## src/rtl/macrocell_config_loader.sv

```systemverilog
// Serial configuration loader: assembles parity-protected 13-bit macrocell words
// into shadow storage and commits the whole frame atomically after the last word.
module macrocell_config_loader #(
  parameter int MACROCELL_COUNT = 16,
  parameter int CONFIG_WIDTH    = 13,
  localparam int IDX_W = (MACROCELL_COUNT > 1) ? $clog2(MACROCELL_COUNT) : 1
) (
  input  logic                                    clock,
  input  logic                                    reset,
  input  logic                                    start,
  input  logic                                    abort,
  input  logic                                    bit_valid,
  input  logic                                    bit_in,
  output logic                                    bit_ready,
  output logic [MACROCELL_COUNT*CONFIG_WIDTH-1:0] configuration,
  output logic                                    busy,
  output logic                                    done,
  output logic                                    error,
  output logic [IDX_W-1:0]                        word_index
);

  localparam int FRAME_BITS = CONFIG_WIDTH + 1;
  localparam int CNT_W      = $clog2(FRAME_BITS + 1);
  localparam int CFG_W      = MACROCELL_COUNT * CONFIG_WIDTH;

  typedef enum logic [2:0] {
    S_IDLE  = 3'd0,
    S_LOAD  = 3'd1,
    S_CHECK = 3'd2,
    S_DONE  = 3'd3,
    S_ERROR = 3'd4
  } state_t;

  state_t                  r_state;
  logic [FRAME_BITS-1:0]   r_shift;
  logic [CNT_W-1:0]        r_bit_cnt;
  logic [IDX_W-1:0]        r_word_index;
  logic [CFG_W-1:0]        r_shadow;
  logic [CFG_W-1:0]        r_config;
  logic                    r_bit_ready;
  logic                    r_busy;
  logic                    r_done;
  logic                    r_error;

  logic                    w_xfer;
  logic                    w_parity_ok;
  logic                    w_last_word;
  logic                    w_last_bit;
  logic [CONFIG_WIDTH-1:0] w_data;
  logic [CFG_W-1:0]        w_commit;

  assign w_xfer      = bit_valid & r_bit_ready;
  assign w_parity_ok = ~(^r_shift);
  assign w_data      = r_shift[FRAME_BITS-1:1];
  assign w_last_word = (r_word_index == IDX_W'(MACROCELL_COUNT - 1));
  assign w_last_bit  = (r_bit_cnt == CNT_W'(FRAME_BITS - 1));

  // Shadow with the word under check merged in; feeds both shadow and commit.
  always_comb begin
    w_commit = r_shadow;
    w_commit[r_word_index*CONFIG_WIDTH +: CONFIG_WIDTH] = w_data;
  end

  always_ff @(posedge clock or posedge reset) begin
    if (reset) begin
      r_state      <= S_IDLE;
      r_shift      <= '0;
      r_bit_cnt    <= '0;
      r_word_index <= '0;
      r_shadow     <= '1;
      r_config     <= '1;
      r_bit_ready  <= 1'b0;
      r_busy       <= 1'b0;
      r_done       <= 1'b0;
      r_error      <= 1'b0;
    end else begin
      case (r_state)
        S_IDLE, S_DONE, S_ERROR: begin
          if (start) begin
            r_state      <= S_LOAD;
            r_word_index <= '0;
            r_bit_cnt    <= '0;
            r_bit_ready  <= 1'b1;
            r_busy       <= 1'b1;
            r_done       <= 1'b0;
            r_error      <= 1'b0;
          end
        end
        S_LOAD: begin
          if (abort) begin
            r_state     <= S_IDLE;
            r_bit_cnt   <= '0;
            r_bit_ready <= 1'b0;
            r_busy      <= 1'b0;
          end else if (w_xfer) begin
            r_shift <= {r_shift[FRAME_BITS-2:0], bit_in};
            if (w_last_bit) begin
              r_bit_cnt   <= '0;
              r_state     <= S_CHECK;
              r_bit_ready <= 1'b0;
            end else begin
              r_bit_cnt <= r_bit_cnt + 1'b1;
            end
          end
        end
        S_CHECK: begin
          if (abort) begin
            r_state <= S_IDLE;
            r_busy  <= 1'b0;
          end else if (!w_parity_ok) begin
            r_state <= S_ERROR;
            r_busy  <= 1'b0;
            r_error <= 1'b1;
          end else if (w_last_word) begin
            r_shadow <= w_commit;
            r_config <= w_commit;
            r_state  <= S_DONE;
            r_busy   <= 1'b0;
            r_done   <= 1'b1;
          end else begin
            r_shadow     <= w_commit;
            r_word_index <= r_word_index + 1'b1;
            r_state      <= S_LOAD;
            r_bit_ready  <= 1'b1;
          end
        end
        default: begin
          r_state     <= S_IDLE;
          r_bit_ready <= 1'b0;
          r_busy      <= 1'b0;
          r_done      <= 1'b0;
          r_error     <= 1'b0;
        end
      endcase
    end
  end

  assign bit_ready     = r_bit_ready;
  assign configuration = r_config;
  assign busy          = r_busy;
  assign done          = r_done;
  assign error         = r_error;
  assign word_index    = r_word_index;

endmodule

```

## config.mk

```make
export PLATFORM = ihp-sg13g2
export DESIGN_NAME = macrocell_config_loader
export DESIGN_NICKNAME = d
export VERILOG_FILES = /design/src/rtl/macrocell_config_loader.sv
export SDC_FILE = /design/constraint.sdc
export NUM_CORES = 1
export LEC_CHECK = 0
export BUFFER_PORTS_ARGS = -buffer_cell sg13g2_buf_2
export CAP_MARGIN = 20
export CORE_MARGIN = 17
export CORE_UTILIZATION = 36
export DETAILED_ROUTE_END_ITERATION = 16
export PLACE_DENSITY = 0.54
export SYNTH_ARGS = -nofsm -noshare
export SYNTH_HDL_FRONTEND = slang
export SYNTH_SLANG_ARGS = --single-unit
```

## constraint.sdc

```tcl
create_clock -name clock -period 11.3 [get_ports clock]
set_clock_uncertainty 0.15 [all_clocks]
set_input_delay 1.695 -clock clock [delete_from_list [all_inputs] [get_ports clock]]
set_output_delay 1.695 -clock clock [all_outputs]
set_load 0.02 [all_outputs]
```

==> run metrics, run 1 <==
Synth top area share=0.5728; count leader, synth=dfrbpq_1; Final nets=2596; dpl ws=just over 7 ns; Initial Utilization=0.3640; reg2reg end=configuration[29]$_DFFE_PP1P_; first-pass iteration count of the detailed router=5; area grow syn2layout=11.03%; share of cells above drive strength 1=0.1178; Slew HR=0.7239; Logic pwr share=0.080; IO Count=between 200 and 250; CTS Sinks=~430; Antenna Cells=0; # port buffers=between 200 and 250; GRT Total Usage=0.07882; DRT antenna net count=0; Well Taps=0; Fin. Hold Viols=0; min cycle time layout=3.730 ns; area of the multi-input gates=11600 sq um; Slowest-stage cell, CP=buf_1; arrival time worst endpoint=between 3 and 4 ns; synth unique cells=31; Crit path largest cell delay=about 0.27 ns; internal power=a little over 0.003 W; crit path kind=input pin to flip-flop; worst skew pair latency=0.30 ns; mean post-synth cell area=~17 sq um; Net Sw Frac=0.1864; Worst Reg2Reg Path Length in Cells=15; Yosys top cell by area=dfrbpq_1; final wirelength=roughly 77 mm; root buffer cell=buf_16; cell count of the worst hold path=2; PwrDens=a little over 90 nW/um^2; DR iter-0 viols=between 500 and 600; Sequential Power Share=0.573; Critical Path RT=11.32 ns; result of the run=completed; clk buf depth=3; final max-slew violation count=0; Post-CTS Resized=0; RSZ-0062 raised after global routing=false; gpl congestion=about 0.52; CTS Hold Bufs=0; clock buffer count from CTS=63; hold path endpoint=r_shadow[60]$_DFFE_PP1P_; crit path capture type=flip-flop; post-synthesis sequential area ratio=0.5728; Hold Crit Start=r_shadow[60]$_DFFE_PP1P_; Static Leak=4005 nW; CP startpoint kind=input pin; die footprint=125600 sq um; WL/cell=about 30 um; Max VDD drop=between 0.002 and 0.0025 V; P_sw=a little under 0.0007 W; register area=roughly 21000 sq um; total grt overflow=0; Via Count=between 15000 and 20000; crit-path max FO=8; setup bufs post-CTS=0; top cells by area, synth=dfrbpq_1, a21oi_1, o21ai_1, nor2_1, nand2_1; reg2reg setup slack=8.33 ns; Rows=84; largest net degree at the start of global routing=9; final worst slack=about 7.6 ns; first-pass GRT wire length=approximately 120 mm; crit path cell chain=buf_2, nor2_1, nand2_1, nor3_2, buf_1, buf_1, buf_1, buf_1, buf_1, buf_1, buf_1, buf_1, nand2_1, o21ai_1; Finished Core Util=0.4042; Hold Path Class=flip-flop to flip-flop; number of H-tree levels=3; initial antenna violation count=0; DR vias/cell=between 5 and 6; setup TNS=0 ns; Crit Reg-Reg Startpoint=r_shift[7]$_DFFE_PP0P_; Core Box Area=about 100000 sq um; Mapped Cells=2228; Peak Freq=268.1 MHz; Synth Register Bits=432; synth cell count leaders=dfrbpq_1, nor2_1, a21oi_1; Worst path most repeated cell=buf_1; crit share post-route=0.3301; clk slew on worst S/H paths=approximately 0.030 ns; chip width=about 350 um; DRC=0; synth warn=1; fillcell total=6305; Post-synth top flop=dfrbpq_1; Max Cap Viol=0; Hold WS=approximately 0.14 ns; Post-DP HPWL=59.62 mm; vias in the first global route=16160; Cell Area, Synth=about 37000 sq um; max-fanout violation count=0; syn_nets=roughly 2200; # setup viols final=0; CTS tree=done; worst-margin pin slew=0.6922 ns; die height=354.4 um; clock network fraction of total power=0.346
[cell families after synthesis]
| group | Yosys count | synth area share |
|---|---|---|
| multiplexers | 15 | 0.007366 |
| AND/OR/NAND/NOR | 708 | 0.1456 |
| XOR/XNOR | 17 | 0.006678 |
| flip-flops | 432 | 0.5728 |
| buffers and inverters | 434 | 0.1134 |
| AO/OA/AOI/OAI | 622 | 0.1541 |
[state kept, by name, indices dropped and copies added (netlist names)]
register,count
r_state,3
r_bit_cnt,4
r_shift,14
word_index,4
r_shadow,195
error,1
done,1
bit_ready,1
configuration,208
busy,1
[placed cells by master (no fill, tap or decap)]
cell type	instances
a22oi_1	5
dfrbpq_1	432
xnor2_1	13
nor3_1	4
a21oi_1	310
inv_1	215
and3_1	2
and2_1	16
nand3_1	5
or2_1	3
xor2_1	4
nand3b_1	1
nor2_2	3
buf_2	221
nand4_1	1
buf_1	295
o21ai_1	298
a21oi_2	6
nand2b_1	26
nor2b_1	6
nor3_2	5
nand2_2	5
buf_16	65
mux2_1	15
nor2_1	333
nor4_1	7
nand2_1	289
a21o_1	3
and4_1	2
[layout make-up]
class | count | area share
clock buffer | 65 | 0.07187
inverter | 215 | 0.02853
timing repair buffer | 516 | 0.1011
multi-input combinational | 1362 | 0.2827
sequential | 432 | 0.5159
[worst max-delay path: cells and delay by family]
kind / cells / cell delay (ns)
buffers and inverters: 9 / 1.55
AND/OR/NAND/NOR: 4 / 0.46
AO/OA/AOI/OAI: 1 / 0.04
[layer usage]
layer	vias to the layer above	track usage	wire length, um
Metal1	8175	-	-
Metal2	6957	0.1650	35520
Metal3	94	0.1507	40710
Metal4	0	0	452
Metal5	-	0	0
[metrics by stage]
step	total power, W	cells	cell area [sq um]
2_1_floorplan	0.002441	2228	36950
3_3_place_gp	0.002442	2525	38080
3_5_place_dp	0.002446	2525	38080
4_1_cts	0.003730	2590	41020
5_1_grt	0.003826	2590	41020
6_report	0.003720	2590	41020
[how the worst max path moves through the flow]
stage                     cells past startpoint  slack, ns                             to  startpoint
after floorplan                               1       1.98          bit_ready$_DFFE_PP0P_       reset
after global placement                       14       7.30  configuration[27]$_DFFE_PP1P_       abort
after detailed placement                     14       7.28  configuration[29]$_DFFE_PP1P_       abort
after CTS                                    14       7.63  configuration[29]$_DFFE_PP1P_       abort
after global routing                         14       7.40  configuration[29]$_DFFE_PP1P_       abort
final                                        14       7.57  configuration[29]$_DFFE_PP1P_       abort
[power by group through the flow]
stage	sequential, W	combinational (W)	clock, W
floorplan	0.00218	0.000265	0
global placement	0.00214	0.000297	0
detailed placement	0.00215	0.000300	0
CTS	0.00213	0.000301	0.00130
global route	0.00214	0.000336	0.00135
finish	0.00213	0.000299	0.00129
Power figures use the tool's default switching activity.
==> run 2, diff against run 1 <==
==> constraint.sdc (replaced) <==
create_clock -name clock -period 3.51 [get_ports clock]
set_clock_uncertainty 0.15 [all_clocks]
set_input_delay 0.5265 -clock clock [delete_from_list [all_inputs] [get_ports clock]]
set_output_delay 0.5265 -clock clock [all_outputs]
set_load 0.02 [all_outputs]
==> run metrics, run 2 (synthesized netlist as in run 1, its figures left out) <==
result of the run=completed; Rows=84 (unchanged); share of cells above drive strength 1=0.1214 (+0.003638); Core Box Area=101500 sq um (unchanged); most frequent cells in the layout=dfrbpq_1, nor2_1, a21oi_1, o21ai_1, buf_1; crit path capture type=flip-flop; DR iter-0 viols=539 (-7.4%); Largest register FFs=208 (unchanged); clk slew on worst S/H paths=0.03 ns (about the same); clock buffer count from CTS=63 (unchanged); Total Power=0.01195 W (+220%); largest net degree at the start of global routing=9 (unchanged); Well Taps=0 (unchanged); max-fanout violation count=0 (unchanged); DRT antenna net count=0 (unchanged); worst skew pair latency=0.29 ns (about the same); Layout Cells excl Fill=2603 (+0.50%); number of H-tree levels=3 (unchanged); die height=354.4 um (unchanged); setup TNS=0 ns (unchanged); Slew HR=0.7348 (+0.01086); cell count of the worst hold path=2 (unchanged); Final nets=2609 (+0.50%); Fin. Hold Viols=0 (unchanged); # setup viols final=0 (unchanged); IO Count=222 (unchanged); DRC=0 (unchanged); WL/cell=29.60 um (about the same); final wirelength=77.06 mm (+0.49%); RSZ-0062 raised after global routing=false; arrival time worst endpoint=2.57 ns (-1.18 ns); Max VDD drop=0.004448 V (+84%); area grow syn2layout=11.38%; Slowest-stage cell, CP=nor3_2; first-pass iteration count of the detailed router=4 (-1); Max Cap Viol=0 (unchanged); setup bufs post-CTS=0 (unchanged); reg2reg end=configuration[59]$_DFFE_PP1P_; Antenna Cells=0 (unchanged); root buffer cell=buf_16; Static Leak=3985 nW (-0.50%); WL Metal4=486 um (+7.5%); initial antenna violation count=0 (unchanged); Metal2 wire length=36.47 mm (+2.7%); CTS Sinks=432 (unchanged); Placed Instances=2538 (+0.51%); die footprint=125600 sq um (unchanged); Hold Path Class=flip-flop to flip-flop; clk buf depth=3 (unchanged); worst setup path startpoint=word_index[0]$_DFFE_PP0P_; leading cell type in the layout, fill and taps excluded=dfrbpq_1; Via Count=15310 (+0.54%); Crit path largest cell delay=0.53 ns (+0.26 ns); CTS tree=done; total grt overflow=0 (unchanged); reg2reg setup slack=0.96 ns (-7.37 ns); Worst Reg2Reg Path Length in Cells=9 (-6); routed wl Metal3=40.10 mm (-1.5%); GRT Total Usage=0.07907 (+0.0002536); DR vias/cell=5.881 (about the same); Worst path most repeated cell=buf_1; crit path cell chain=buf_1, nand2_1, or2_1, nor3_2, buf_2, buf_1, buf_1, buf_1, o21ai_1; hold path endpoint=r_shadow[168]$_DFFE_PP1P_; Crit Reg-Reg Startpoint=word_index[0]$_DFFE_PP0P_; Peak Freq=approximately 390 MHz; Post-DP HPWL=60.05 mm (+0.73%); final max-slew violation count=0 (unchanged); crit share post-route=0.7276; Hold Crit Start=r_shadow[168]$_DFFE_PP1P_; crit path kind=flip-flop to flip-flop; vias in the first global route=16390 (+1.5%); chip width=354.4 um (unchanged); Critical Path RT=3.53 ns (-7.79 ns); gpl congestion=0.5118 (-2.0%); min cycle time layout=2.554 ns; PwrDens=290.4 nW/um^2 (+220%); Post-CTS Resized=0 (unchanged); Initial Utilization=0.3640 (unchanged); CP startpoint kind=flip-flop; # port buffers=221 (unchanged); worst-margin pin slew=0.6650 ns (-0.02722 ns); CTS Hold Bufs=0 (unchanged); crit-path max FO=8 (unchanged); first-pass GRT wire length=116.6 mm (+0.63%)
[run 2: cell types whose count changed in the layout (fill, tap and decap cells not counted), sizes merged]
cell	before	now
buf	581	594
[run 2: final cells by class]
type / instances / area (sq um)
inverters: 215 / 1176
clock buffers: 65 / 2948
multi-input cells: 1362 / 11600
fillers: 6353 / 60350
repair buffers: 529 / 4269
flip-flops and latches: 432 / 21160
[run 2: layer usage]
layer   vias to the layer above  GRT usage  part of all wire
Metal1                     8177          -                 -
Metal2                     7040     0.1689              0.47
Metal3                       91     0.1485              0.52
Metal4                        0          0            0.0063
Metal5                        -          0                 0
[run 2: worst max path at each step]
stage / slack (ns) / depth (start not counted) / endpoint
after floorplan: 0.76 / 1 / bit_ready$_DFFE_PP0P_
after detailed placement: 0.82 / 9 / configuration[59]$_DFFE_PP1P_
after global placement: 0.93 / 9 / configuration[59]$_DFFE_PP1P_
after global routing: 0.72 / 10 / configuration[59]$_DFFE_PP1P_
final: 0.96 / 9 / configuration[59]$_DFFE_PP1P_
after CTS: 0.94 / 10 / configuration[59]$_DFFE_PP1P_
[run 2: stage by stage]
| step | cell area, sq um | worst slack [ns] | util | hold slack [ns] |
|---|---|---|---|---|
| 3_3_place_gp | 38200 | 0.9299 | 0.3764 | 0.1285 |
| 5_1_grt | 41150 | 0.7155 | 0.4054 | 0.1568 |
| 2_1_floorplan | 36950 | 0.7644 | - | 0.1173 |
| 4_1_cts | 41150 | 0.9389 | 0.4054 | 0.1401 |
| 6_report | 41150 | 0.9562 | 0.4054 | 0.1388 |
| 3_5_place_dp | 38200 | 0.8163 | 0.3764 | 0.1322 |
[run 2: report_power, final]
group          total [W]  internal [W]  switching (W)
Combinational   0.000965      0.000305       0.000659
Clock            0.00413       0.00269        0.00144
Sequential       0.00685       0.00673       0.000125
[run 2: critical path, delay by kind of cell (launching register included)]
family          cells  cell delay [ns]
compound gates      1             0.07
buf+inv             5             0.95
flops               1             0.22
simple gates        3             1.05
==> run 3, diff against run 2 <==
--- a/config.mk
+++ b/config.mk
@@ -5,12 +5,13 @@
 export SDC_FILE = /design/constraint.sdc
 export NUM_CORES = 1
 export LEC_CHECK = 0
+export ABC_AREA = 1
 export BUFFER_PORTS_ARGS = -buffer_cell sg13g2_buf_2
 export CAP_MARGIN = 20
 export CORE_MARGIN = 17
 export CORE_UTILIZATION = 36
 export DETAILED_ROUTE_END_ITERATION = 16
-export PLACE_DENSITY = 0.54
+export PLACE_DENSITY = 0.56
 export SYNTH_ARGS = -nofsm -noshare
 export SYNTH_HDL_FRONTEND = slang
 export SYNTH_SLANG_ARGS = --single-unit
==> constraint.sdc (replaced) <==
create_clock -name clock -period 2.25 [get_ports clock]
set_clock_uncertainty 0.15 [all_clocks]
set_input_delay 0.3375 -clock clock [delete_from_list [all_inputs] [get_ports clock]]
set_output_delay 0.3375 -clock clock [all_outputs]
set_load 0.02 [all_outputs]
==> run metrics, run 3 <==
Worst path most repeated cell=buf_4; Core Box Area=104600 sq um (+3.0%); area grow syn2layout=12.78%; CTS Sinks=433 (+0.23%); WL/cell=29.80 um (+0.65%); placed inst area=40140 sq um (+5.1%); worst skew pair latency=0.30 ns (about the same); result of the run=completed; die height=360.0 um (+1.6%); Metal4 usage=0.003032 (+0.003032); Synth Register Bits=433 (+0.23%); Static Leak=4082 nW (+2.4%); final max-slew violation count=0 (unchanged); setup bufs post-CTS=0 (unchanged); area of the multi-input gates=12010 sq um (+3.6%); Total Power=0.01885 W (+58%); initial antenna violation count=0 (unchanged); Final nets=2843 (+9.0%); fillcell total=6431 (+1.2%); Rows=85 (+1.2%); setup TNS=0 ns (unchanged); clk buf depth=3 (unchanged); CTS Hold Bufs=0 (unchanged); DR vias/cell=5.884 (about the same); Antenna Cells=0 (unchanged); GRT Total Usage=0.08369 (+0.004620); # setup viols final=0 (unchanged); Hold Path Class=input pin to flip-flop; chip width=360.0 um (+1.6%); Fin. Hold Viols=0 (unchanged); first-pass iteration count of the detailed router=5 (+1); cell family with most CP delay=buffers and inverters; clk slew on worst S/H paths=0.03 ns (about the same); internal power=0.01496 W (+54%); number of H-tree levels=3 (unchanged); worst-margin pin slew=0.4234 ns (-0.2416 ns); grt Metal2 use=0.1772 (+0.008258); synth cell count leaders=dfrbpq_1, inv_1, nand2_1; Post-CTS Resized=0 (unchanged); Metal2 wire length=39.49 mm (+8.3%); PwrDens=436.9 nW/um^2 (+50%); # port buffers=221 (unchanged); DRC=0 (unchanged); die footprint=129600 sq um (+3.2%); post-synthesis sequential area ratio=0.5546 (-0.01819); Max VDD drop=0.01311 V (+190%); RSZ-0062 raised after global routing=false; Via Count=16700 (+9.1%); root buffer cell=buf_16; first-pass GRT wire length=125.4 mm (+7.5%); Net Sw Frac=0.2063 (+0.02039); Mapped Cells=2377 (+6.7%); Logic pwr share=0.112 (+0.031); Slew HR=0.8311 (+0.09635); crit share post-route=0.9186 (+0.1910); Metal3 usage=0.1561 (+0.007530); clock buffer count from CTS=64 (+1.6%); vias in the first global route=17420 (+6.2%); mux contribution to synthesized area=0 (-0.007366); CTS tree=done; largest family of logic cells by synthesized area=compound AO/OA/AOI/OAI gates; CP startpoint kind=flip-flop; most frequent cells in the layout=dfrbpq_1, inv_1, nand2_1, nor2_1, buf_1; Post-DP HPWL=66.07 mm (+10%); Synth top area share=0.5546 (-0.01819); DRT antenna net count=0 (unchanged); synth warn=1 (unchanged); largest net degree at the start of global routing=9 (unchanged); Critical Path RT=2.26 ns (-1.27 ns); Well Taps=0 (unchanged); Slowest-stage cell, CP=dfrbpq_1; WL Metal4=1.804 mm (+270%); Compound-Gate Fraction of Synth Area=0.1567 (+0.002514); DR iter-0 viols=805 (+49%); Peak Freq=483.8 MHz (+24%); share of cells above drive strength 1=0.1646 (+0.04315); post-synthesis xor/xnor area fraction=0.006831 (+0.0001525); Most Crowded Layer GR=Metal2; syn_nets=2383 (+6.7%); Crit path largest cell delay=0.26 ns (-0.27 ns); max-fanout violation count=0 (unchanged); Design Area, Final=43140 sq um (+4.8%); arrival time worst endpoint=2.08 ns (-0.49 ns); IO Count=222 (unchanged); P_sw=0.003889 W (+75%); final wirelength=84.56 mm (+9.7%); count leader, synth=dfrbpq_1; leading cell type in the layout, fill and taps excluded=dfrbpq_1; Max Cap Viol=0 (unchanged); gpl congestion=0.5539 (+8.2%); top cells by area, synth=dfrbpq_1, o21ai_1, nand2_1, a21oi_1, nor2_1; mean post-synth cell area=16.09 sq um (-3.0%); synth unique cells=25 (-19%); Cell Area, Synth=38250 sq um (+3.5%); crit path capture type=flip-flop; crit path kind=flip-flop to flip-flop; min cycle time layout=2.067 ns (-0.4870 ns); crit path cell chain=nand2_1, nor2_2, inv_1, nor2_1, nand3_1, buf_4, buf_4, buf_2, buf_1, buf_4, nor2_2, a21oi_2; WP buf/inv=6 (+1); Initial Utilization=0.3658 (+0.001810); Sequential Power Share=0.540 (-0.034); clock network fraction of total power=0.348 (+0.002); Largest register FFs=208 (unchanged); simple-gate share of the synthesized area=0.1505 (+0.004870); Yosys top cell by area=dfrbpq_1; crit-path max FO=8 (unchanged); total grt overflow=0 (unchanged); routed wl Metal3=43.26 mm (+7.9%); register area=21210 sq um (+0.23%); Post-synth top flop=dfrbpq_1
## run 3: cell types whose count changed after synthesis, sizes merged, moves of 23 or more
cell,previous run,this run
a21oi,316,275
a22oi,5,81
buf,219,164
inv,215,395
nand2,294,322
nand2b,26,3
nor2,336,380
o21ai,298,270
## run 3: worst paths after layout
| check | from | slack [ns] | cells past startpoint | end |
|---|---|---|---|---|
| hold reg to reg | r_shadow[64]$_DFFE_PP1P_ | 0.14 | 2 | r_shadow[64]$_DFFE_PP1P_ |
| max in group asynchronous | reset | 1.08 | 5 | configuration[87]$_DFFE_PP1P_ |
| setup reg to reg | word_index[0]$_DFFE_PP0P_ | 0.18 | 12 | configuration[68]$_DFFE_PP1P_ |
| setup / recovery | word_index[0]$_DFFE_PP0P_ | 0.18 | 12 | configuration[68]$_DFFE_PP1P_ |
| hold / removal | bit_in | 0.11 | 3 | r_shift[0]$_DFFE_PP0P_ |
| min in group asynchronous | reset | 0.25 | 3 | configuration[71]$_DFFE_PP1P_ |
## run 3: per-stage QoR
stage	worst slack (ns)	hold WS, ns	util	std cells
2_1_floorplan	0.6025	0.1163	-	2377
3_3_place_gp	0.3299	0.1259	0.3835	2765
3_5_place_dp	0.1950	0.1290	0.3839	2771
4_1_cts	0.1799	0.06476	0.4126	2838
5_1_grt	0.002471	0.06168	0.4126	2838
6_report	0.1832	0.1137	0.4126	2838
## run 3: logic make-up after synthesis
logic type / Yosys count
DFF: 433
xor gates and xnor gates: 18
and+or+nand+nor: 741
buffers and inverters: 559
AOI/OAI and AO/OA: 626
## run 3: metal layers
layer,vias up,part of all wire
Metal1,8768,-
Metal2,7676,0.47
Metal3,251,0.51
Metal4,4,0.021
Metal5,-,0.00015
## run 3: tightest hold or removal path, delay by kind of cell
family	cells	cell delay (ns)
buffers and inverters	1	0.07
AND/OR/NAND/NOR	1	0.05
AO/OA/AOI/OAI	1	0.05
## run 3: area by class of cell
type / count / share of cell area
Clock buffer: 66 / 0.06940
Inverter: 395 / 0.05085
Sequential cell: 433 / 0.4917
Clock inverter: 1 / 0.0001262
Timing Repair Buffer: 558 / 0.1094
Multi-Input combinational cell: 1385 / 0.2785
## run 3: power groups by stage
stage | Clock [W] | Combinational (W) | Sequential [W]
floorplan | 0 | 0.00165 | 0.0102
global placement | 0 | 0.00205 | 0.0102
detailed placement | 0 | 0.00208 | 0.0102
CTS | 0.00662 | 0.00209 | 0.0102
global route | 0.00688 | 0.00233 | 0.0102
finish | 0.00656 | 0.00211 | 0.0102
